[src/rtl/add_sub_pkg.sv]
// Shared types and constants for the nibble-serial add/subtract engine.
package add_sub_pkg;

  localparam int unsigned NIBBLE_W = 4;

  typedef enum logic [1:0] {
    IDLE,
    ADD,
    CORR,
    DONE
  } as_state_t;

endpackage

[src/rtl/nibble_adder.sv]
// 4-bit combinational ripple adder shared by the add and correction passes.
module nibble_adder
  import add_sub_pkg::*;
(
  input  logic [NIBBLE_W-1:0] a,
  input  logic [NIBBLE_W-1:0] b,
  input  logic                cin,
  output logic [NIBBLE_W-1:0] s,
  output logic                cout
);

  assign {cout, s} = (NIBBLE_W+1)'(a) + (NIBBLE_W+1)'(b) + (NIBBLE_W+1)'(cin);

endmodule

[src/rtl/nibble_serial_add_sub.sv]
// Nibble-serial unsigned add/subtract with sign-magnitude result on valid/ready.
// Optional out_zero flag enabled by NIBBLE_SERIAL_ZERO_FLAG_EN.
module nibble_serial_add_sub
  import add_sub_pkg::*;
#(
  parameter int unsigned NIBBLES = 4
) (
  input  logic                        clk,
  input  logic                        rst,
  input  logic                        in_valid,
  output logic                        in_ready,
  input  logic                        in_m,
  input  logic [NIBBLE_W*NIBBLES-1:0] in_a,
  input  logic [NIBBLE_W*NIBBLES-1:0] in_b,
  output logic                        out_valid,
  input  logic                        out_ready,
  output logic [NIBBLE_W*NIBBLES-1:0] out_sum,
  output logic                        out_cout,
  output logic                        out_neg
`ifdef NIBBLE_SERIAL_ZERO_FLAG_EN
  ,
  output logic                        out_zero
`endif
);

  localparam int unsigned W     = NIBBLE_W * NIBBLES;
  localparam int unsigned IDX_W = (NIBBLES > 1) ? $clog2(NIBBLES) : 1;
  localparam logic [IDX_W-1:0] LAST = IDX_W'(NIBBLES - 1);

  as_state_t        state, state_n;
  logic [W-1:0]     a_r, a_n, b_r, b_n, sum_r, sum_n;
  logic             m_r, m_n, carry, carry_n;
  logic [IDX_W-1:0] idx, idx_n;
  logic [IDX_W+1:0] base;
  logic             in_ready_n, out_valid_n, out_cout_n, out_neg_n;
  logic [W-1:0]     out_sum_n;

  logic [NIBBLE_W-1:0] nib_a, nib_b, nib_s;
  logic                nib_ci, nib_co;

  assign base = {idx, 2'b00};

  nibble_adder u_adder (
    .a   (nib_a),
    .b   (nib_b),
    .cin (nib_ci),
    .s   (nib_s),
    .cout(nib_co)
  );

  // Next-state, datapath and registered-output selection
  always_comb begin
    state_n     = state;
    a_n         = a_r;
    b_n         = b_r;
    sum_n       = sum_r;
    m_n         = m_r;
    carry_n     = carry;
    idx_n       = idx;
    out_valid_n = out_valid;
    out_sum_n   = out_sum;
    out_cout_n  = out_cout;
    out_neg_n   = out_neg;
    nib_a       = a_r[base +: NIBBLE_W];
    nib_b       = b_r[base +: NIBBLE_W];
    nib_ci      = carry;
    if (state == CORR) begin
      nib_a = ~sum_r[base +: NIBBLE_W];
      nib_b = '0;
    end

    case (state)
      IDLE: begin
        if (in_valid) begin
          a_n     = in_a;
          b_n     = in_b ^ {W{in_m}};
          m_n     = in_m;
          carry_n = in_m;
          idx_n   = '0;
          state_n = ADD;
        end
      end
      ADD: begin
        sum_n[base +: NIBBLE_W] = nib_s;
        carry_n = nib_co;
        idx_n   = idx + 1'b1;
        if (idx == LAST) begin
          idx_n = '0;
          // Negative raw difference: seed cc=1 and negate the result
          if (m_r && !nib_co) begin
            state_n = CORR;
            carry_n = 1'b1;
          end else begin
            state_n     = DONE;
            out_valid_n = 1'b1;
            out_sum_n   = sum_n;
            out_cout_n  = nib_co;
            out_neg_n   = 1'b0;
          end
        end
      end
      CORR: begin
        sum_n[base +: NIBBLE_W] = nib_s;
        carry_n = nib_co;
        idx_n   = idx + 1'b1;
        if (idx == LAST) begin
          idx_n       = '0;
          state_n     = DONE;
          out_valid_n = 1'b1;
          out_sum_n   = sum_n;
          out_cout_n  = 1'b0;
          out_neg_n   = 1'b1;
        end
      end
      DONE: begin
        if (out_ready) begin
          state_n     = IDLE;
          out_valid_n = 1'b0;
        end
      end
      default: state_n = IDLE;
    endcase

    in_ready_n = (state_n == IDLE);
  end

  always_ff @(posedge clk or posedge rst) begin
    if (rst) begin
      state     <= IDLE;
      a_r       <= '0;
      b_r       <= '0;
      sum_r     <= '0;
      m_r       <= 1'b0;
      carry     <= 1'b0;
      idx       <= '0;
      in_ready  <= 1'b1;
      out_valid <= 1'b0;
      out_sum   <= '0;
      out_cout  <= 1'b0;
      out_neg   <= 1'b0;
    end else begin
      state     <= state_n;
      a_r       <= a_n;
      b_r       <= b_n;
      sum_r     <= sum_n;
      m_r       <= m_n;
      carry     <= carry_n;
      idx       <= idx_n;
      in_ready  <= in_ready_n;
      out_valid <= out_valid_n;
      out_sum   <= out_sum_n;
      out_cout  <= out_cout_n;
      out_neg   <= out_neg_n;
    end
  end

`ifdef NIBBLE_SERIAL_ZERO_FLAG_EN
  always_ff @(posedge clk or posedge rst) begin
    if (rst) out_zero <= 1'b0;
    else     out_zero <= out_valid_n && (out_sum_n == '0);
  end
`endif

endmodule
[config.mk]
export PLATFORM = asap7
export DESIGN_NAME = nibble_serial_add_sub
export DESIGN_NICKNAME = d
export VERILOG_FILES = /design/src/rtl/add_sub_pkg.sv /design/src/rtl/nibble_adder.sv /design/src/rtl/nibble_serial_add_sub.sv
export SDC_FILE = /design/constraint.sdc
export NUM_CORES = 1
export LEC_CHECK = 0
export BUFFER_PORTS_ARGS = -buffer_cell BUFx3_ASAP7_75t_R
export CAP_MARGIN = 20
export CORE_ASPECT_RATIO = 1.2
export CORE_MARGIN = 1.2
export CORE_UTILIZATION = 25
export CORNER = BC
export DETAILED_ROUTE_END_ITERATION = 10
export PLACE_DENSITY = 0.44
export SYNTH_ARGS = -nofsm -noshare
export SYNTH_HDL_FRONTEND = slang
export SYNTH_SLANG_ARGS = --single-unit
[constraint.sdc]
# times in ps, capacitances in fF
create_clock -name clk -period 520 [get_ports clk]
set_input_delay 104 -clock clk [delete_from_list [all_inputs] [get_ports clk]]
set_output_delay 104 -clock clk [all_outputs]
set_load 2 [all_outputs]
==> results of run 1 <==
## cells by family (layout without fill, tap and decap cells)
logic type | Yosys count | count (layout) | synth area share [%]
compound gates | 186 | 186 | 31.5
simple gates | 116 | 116 | 14.9
flops | 74 | 74 | 40.4
buf+inv | 90 | 131 | 8.28
xor+xnor | 17 | 17 | 3.93
fa+ha+maj | 3 | 3 | 0.883
other cells | 1 | 74 | 0.0631
## worst reg2reg max path: stages, from the launching register on
cell and delay (ps):
DFFASRHQNx1 61, INVx1 34, AND2x2 31, OA21x2 22, AOI21x1 9, FAx1 20, INVx1 12, FAx1 34
FAx1 126, NOR2x1 27, AO21x1 19, OA211x2 27, AOI21x1 9
## per-layer routing
metal,part of all wire (%),up-vias
M1,-,1807
M2,41,2637
M3,50,168
M4,5.7,34
M5,3.4,0
M6,0,0
M7,0,-
## worst max path at each step
stage	from	end	slack, ps	cells after the start
floorplan	idx[1]	out_sum[7]	82	19
global placement	state[1]	out_sum[6]	75	12
detailed placement	state[1]	out_sum[6]	73	12
CTS	state[1]	out_sum[10]	70	12
global route	state[1]	out_sum[2]	56	12
finish	state[1]	out_sum[10]	74	12
## where the power goes
| part | switching, mW | leakage [nW] | total (mW) | internal (mW) |
|---|---|---|---|---|
| Sequential | 0.0980 | 8.99 | 0.480 | 0.382 |
| Combinational | 0.592 | 29.6 | 1.10 | 0.513 |
| Clock | 0.0824 | 1.47 | 0.158 | 0.0751 |
| Total | 0.772 | 40.1 | 1.74 | 0.969 |
## area by class of cell
type,instances,area [um2]
Inverter,49,2.22
Tap cell,134,3.91
Clock buffer,12,1.46
Timing Repair Buffer,66,5.83
Tie cell,74,3.24
Clock inverter,4,0.583
Sequential cell,74,28.1
Multi-Input combinational cell,322,35.6
Fill cell,1330,193
## metrics by stage
step	total power [mW]	cells	area, um2	hold WS [ps]	utilization, %
CTS	1.76	735	80.9	39.7	29.6
floorplan	1.49	560	72.6	37.7	-
global placement	1.60	719	78.8	39.4	28.8
global route	1.82	735	80.9	40.6	29.6
detailed placement	1.60	719	78.8	39.6	28.8
finish	1.74	735	80.9	39.0	29.6
## cell usage in the layout, fill, tap and decap left out, types with 2 or more instances in the layout
| cell | netlist | final |
|---|---|---|
| OR3x1 | 7 | 7 |
| AOI22x1 | 3 | 3 |
| OA31x2 | 5 | 5 |
| INVx4 | 1 | 2 |
| AND2x2 | 16 | 16 |
| DFFASRHQNx1 | 74 | 74 |
| AOI211x1 | 4 | 4 |
| BUFx3 | 1 | 65 |
| XOR2x2 | 15 | 15 |
| BUFx4 | 0 | 9 |
| AO211x2 | 4 | 4 |
| OR2x2 | 4 | 4 |
| INVx1 | 47 | 46 |
| TIEHIx1 | 1 | 74 |
| NOR2x1 | 14 | 14 |
| AOI21x1 | 30 | 30 |
| FAx1 | 3 | 3 |
| NAND2x1 | 51 | 50 |
| BUFx12 | 0 | 2 |
| OA211x2 | 36 | 36 |
| AOI221x1 | 5 | 5 |
| AND3x1 | 20 | 20 |
| INVx2 | 1 | 2 |
| XNOR2x2 | 2 | 2 |
| NOR3x1 | 2 | 2 |
| OA222x2 | 2 | 2 |
| AO22x1 | 6 | 6 |
| OA21x2 | 47 | 47 |
| AO21x1 | 39 | 39 |
| OAI21x1 | 3 | 3 |
## flip-flops by register name, indices dropped and copies added (netlist names)
register   count
a_r           16
b_r           16
carry          1
idx            2
in_ready       1
m_r            1
out_cout       1
out_neg        1
out_sum       16
out_valid      1
state          2
sum_r         16
==> results.yml, run 1 <==
drt:
  num_vias: 4646
  first_iter_violations: 105
  wl_m2_um: 609
  wl_m3_um: 737
  firstDrtPassIters: 4
  vias_per_cell: 6.32
  final_antenna_net_count: 0
  drc: 0
  dr_wl_m4_um: 85
  wl_per_cell_um: 2.02
  routed_wl_um: 1480
place:
  dp_slack_ps: 73.0
  io_buffers: 56
  dp_hpwl_um: 1130
  place_congestion: 0.553
sta:
  layout_setup_ws_ps: 74.3
  hold_viol: 0
  skew_ps: 4.04
  tns_ps: 0
  maxSlewViolCount: 0
  timing.fmax_mhz: 2240
  rsz0062_at_grt: "no"
  tightest_slew_ps: 202
  fin_crit_sh_pct: 85.7
  setup_viol: 0
  fin_crit_ps: 446
  slew_headroom_pct: 36.9
synthesis:
  synth.avg_cell_area_um2: 0.142
  synth_cell_types: 36
  synth.top_cells.by_count: "DFFASRHQNx1 (74), NAND2x1 (51), INVx1 (47), OA21x2 (47), AO21x1 (39)"
  yosys.area.top_type: "DFFASRHQNx1"
  ys_ff_latch: 74
  synth_most_common_cell: "DFFASRHQNx1"
  async_flop_share_pct: 100
  netlist_area_um2: 69.4
  yosysWarnings: 1
  synth.top_cell.area_share_pct: 40.4
  synthTopCellsByArea: "DFFASRHQNx1 (40%), OA21x2 (6.9%), NAND2x1 (6.4%)"
  ys_seq_area_share_pct: 40.4
  ys.flop_type: "DFFASRHQNx1"
  postSynthCellCount: 487
clocking:
  postCtsSetupBuffers: 0
  clkTransAtPathRegs_ps: 18
  cts_resized: 0
  clock_path_buffers: 2
  clock_latency_ps: 49
  numCtsBuffers: 9
  clock-sinks: 74
  htree_levels: 3
  cts_root_buf: "BUFx4"
  cts_tree: "done"
  ctsHoldBuffers: 0
critical_path:
  crit_fanout: 9
  cp_slowest_cell: "FAx1"
  cp_cell_sequence: "INVx1, AND2x2, OA21x2, AOI21x1, FAx1, INVx1, FAx1, FAx1, NOR2x1, AO21x1, OA211x2, AOI21x1"
  path_delay_family: "adder cells"
  crit_top_cell: "FAx1"
  cp_data_arrival_time_ps: 480
  cp-end-kind: "flip-flop"
  r2r_start: "state[1]"
  rrSetupSlack_ps: 74
  crit_path_start_kind: "flip-flop"
  crit_type: "reg2reg"
  worst-r2r-cell-count: 12
  crit_path_max_incr_delay_ps: 126
  r2r-end: "out_sum[10]"
  crit_buf_inv: 2
  cp.required_ps: 554
layout:
  drive_gt1_share_pct: 36.1
  insertedDiodeCount: 0
  area_growth_pct: 16.6
  final_nets: 636
hold_path:
  min_path_cells: 1
  hold_start: "out_sum[3]"
  hold_end: "out_sum[3]"
  min_path_type: "reg2reg"
global_route:
  overflow: 0
  grt_max_degree: 58
  grt_usage_pct: 5.09
  grt_pass1_wl_um: 2350
  grt_use_m2_pct: 11.4
  grtUsagem4_pct: 1.34
  busiest_layer: "M2"
  use_m3_pct: 10.2
  grt_pass1_vias: 4300
pwr:
  ir_drop_v: 0.00488
  p_leak_nw: 40.1
  p_per_area_nw_per_um2: 21500
floorplan:
  start_util_pct: 25.4
  core_area_um2: 274
  io-pin-count: 57
  dieArea_um2: 364
  dieWidth_um: 17.6
  rows: 67
  die_y_um: 20.6
flow_run:
  maxCapViolCount: 0
run_status:
  status: "finished, final reports clean"
No activity file was read; power rests on OpenSTA's default activity.
==> run 2: changes to the inputs <==
--- a/config.mk
+++ b/config.mk
@@ -16,3 +16,5 @@
 export SYNTH_ARGS = -nofsm -noshare
 export SYNTH_HDL_FRONTEND = slang
+export SYNTH_HIERARCHICAL = 1
+export SYNTH_MINIMUM_KEEP_SIZE = 0
 export SYNTH_SLANG_ARGS = --single-unit
==> constraint.sdc (replaced) <==
# times in ps, capacitances in fF
create_clock -name clk -period 520 [get_ports clk]
set_input_delay 52 -clock clk [delete_from_list [all_inputs] [get_ports clk]]
set_output_delay 52 -clock clk [all_outputs]
set_load 2 [all_outputs]
==> run 2 against run 1 <==
Against the previous run: via count is 16% lower; first-iteration DRC count is 4.8% higher; synthesized area is 13% lower; utilization is 0.77 points higher; combinational power is 18% lower.
==> results.yml, run 2 <==
pwr:
  switchingPower_mw: 0.641
  p_per_area_nw_per_um2: 21200
  pwr-share-comb_pct: 59.6
  p_sw_share_pct: 42.2
  p_leak_nw: 34.7
  power_frac_clock_pct: 9.6
  pwr-share-seq_pct: 30.8
  ir_drop_v: 0.00438
  p_int_mw: 0.877
drt:
  vias_per_cell: 5.99
  routed_wl_um: 1210
  firstDrtPassIters: 4
  drc: 0
  final_antenna_net_count: 0
  num_vias: 3904
  first_iter_violations: 110
  wl_per_cell_um: 1.86
place:
  dp_hpwl_um: 898
  io_buffers: 56
  place_congestion: 0.529
  place_area_um2: 69.9
sta:
  setup_viol: 0
  maxSlewViolCount: 0
  tns_ps: 0
  hold_viol: 0
  skew_ps: 3.93
  timing.fmax_mhz: 2260
  fin_crit_ps: 443
  fin_crit_sh_pct: 85.1
  slew_headroom_pct: 35.4
  tightest_slew_ps: 207
  rsz0062_at_grt: "no"
clocking:
  clock_latency_ps: 49
  ctsHoldBuffers: 0
  clock_path_buffers: 2
  htree_levels: 3
  cts_resized: 0
  clkTransAtPathRegs_ps: 18
  numCtsBuffers: 9
  cts_root_buf: "BUFx4"
  postCtsSetupBuffers: 0
  clock-sinks: 74
  cts_tree: "done"
critical_path:
  cp-endpoint: "out_neg"
  cp-end-kind: "flip-flop"
  cp.required_ps: 554
  crit_fanout: 42
  worst-r2r-cell-count: 15
  r2r-end: "out_neg"
  crit_path_start_kind: "flip-flop"
  cp_data_arrival_time_ps: 476
  crit_type: "reg2reg"
  r2r_start: "idx[1]"
  cp-startpoint: "idx[1]"
  rrSetupSlack_ps: 77
synthesis:
  ys_ff_latch: 74
  postSynthCellCount: 407
  netlist_area_um2: 60.4
  synth_most_common_cell: "DFFASRHQNx1"
  synth.top_cell.area_share_pct: 46.5
  yosys.area.top_type: "DFFASRHQNx1"
  ys_seq_area_share_pct: 46.5
  synth_cell_types: 34
  async_flop_share_pct: 100
  synth.avg_cell_area_um2: 0.148
  yosysWarnings: 33
  synth.top_cells.by_count: "DFFASRHQNx1 (74), NAND2x1 (48), INVx1 (44)"
  ys.flop_type: "DFFASRHQNx1"
  synthTopCellsByArea: "DFFASRHQNx1 (46%), OA21x2 (7.1%), NAND2x1 (7.0%)"
floorplan:
  core_area_um2: 236
  dieArea_um2: 322
  start_util_pct: 25.6
  io-pin-count: 57
  rows: 62
  dieWidth_um: 16.6
  die_y_um: 19.4
flow_run:
  maxCapViolCount: 0
hold_path:
  hold_start: "in_valid"
  min_path_type: "in2reg"
layout:
  most-common-layout-cells: "DFFASRHQNx1 (74), TIEHIx1 (74), BUFx3 (61)"
  insertedDiodeCount: 0
  final_cell_area_um2: 71.6
  fillers: 1120
  drive_gt1_share_pct: 34.7
  area_growth_pct: 18.6
  final_nets: 562
run_status:
  status: "finished, final reports clean"
global_route:
  grt_max_degree: 59
  grt_usage_pct: 4.69
  overflow: 0
  grt_pass1_wl_um: 1950
  grt_pass1_vias: 3633
[run 2: cell types whose count changed in the layout (fill, tap and decap cells not counted), moves of 6 or more]
cell     delta
AOI21x1    -25
OA211x2    -20
AOI22x1    +13
AND2x2     -10
NOR2x1      +8
OR3x1       -7
AO22x1      -6
[run 2: per-stage QoR]
step | setup WS (ps) | std cells | hold slack [ps] | utilization (%) | power [mW]
floorplan | 162 | 480 | 37.1 | - | 1.28
global placement | 87.3 | 636 | 38.5 | 29.6 | 1.39
detailed placement | 84.4 | 636 | 38.8 | 29.6 | 1.39
CTS | 79.6 | 652 | 10.1 | 30.3 | 1.54
global route | 65.5 | 652 | 8.61 | 30.3 | 1.59
finish | 77.4 | 652 | 12.2 | 30.3 | 1.52
[run 2: worst min-delay path by stage]
stage / endpoint / slack [ps] / cells after the start
finish: in_ready / 12 / 2
global route: in_ready / 9 / 2
CTS: in_ready / 10 / 2
detailed placement: out_sum[11] / 39 / 1
global placement: out_sum[8] / 38 / 1
floorplan: out_sum[0] / 37 / 1
[run 2: cells by family (layout without fill, tap and decap cells)]
kind of cell	count (synthesis)	after routing	share of synthesized area, %
compound gates	127	127	23.1
simple gates	103	103	15.3
buf+inv	75	123	7.95
flops	74	74	46.5
xor+xnor	21	21	5.60
fa+ha+maj	6	6	1.55
other cells	1	74	0.0725
[run 2: final cells by class]
| type | count | area (um2) | area share (%) |
|---|---|---|---|
| Tie cell | 74 | 3.24 | 4.52 |
| Timing Repair Buffer | 61 | 5.34 | 7.45 |
| Multi-Input combinational cell | 257 | 27.5 | 38.5 |
| Tap cell | 124 | 3.62 | 5.05 |
| Clock buffer | 11 | 1.22 | 1.71 |
| Inverter | 46 | 2.16 | 3.01 |
| Sequential cell | 74 | 28.1 | 39.2 |
| Clock inverter | 5 | 0.437 | 0.611 |
[run 2: power by group through the flow]
stage	Combinational, mW	Sequential [mW]	Clock, mW
floorplan	0.820	0.456	0
global placement	0.914	0.477	0
detailed placement	0.917	0.476	0
CTS	0.918	0.469	0.149
global route	0.955	0.476	0.156
finish	0.905	0.467	0.145
[run 2: critical path: stages, from the launching register on]
cell and delay (ps):
DFFASRHQNx1 45, BUFx3 41, AND2x2 26, AO21x1 11, OA222x2 26, AOI21x1 10, FAx1 25, INVx3 9
FAx1 22, INVx1 11, MAJx2 21, MAJx2 25, NOR2x1 11, OR3x2 18, AO21x1 73, AO32x1 37
[run 2: per-layer routing]
layer / GRT usage, % / wire length [um]
M2: 10.8 / 518
M6: 0 / 0
M3: 8.75 / 572
M5: 1.72 / 39
M7: 0 / 0
M4: 1.68 / 83
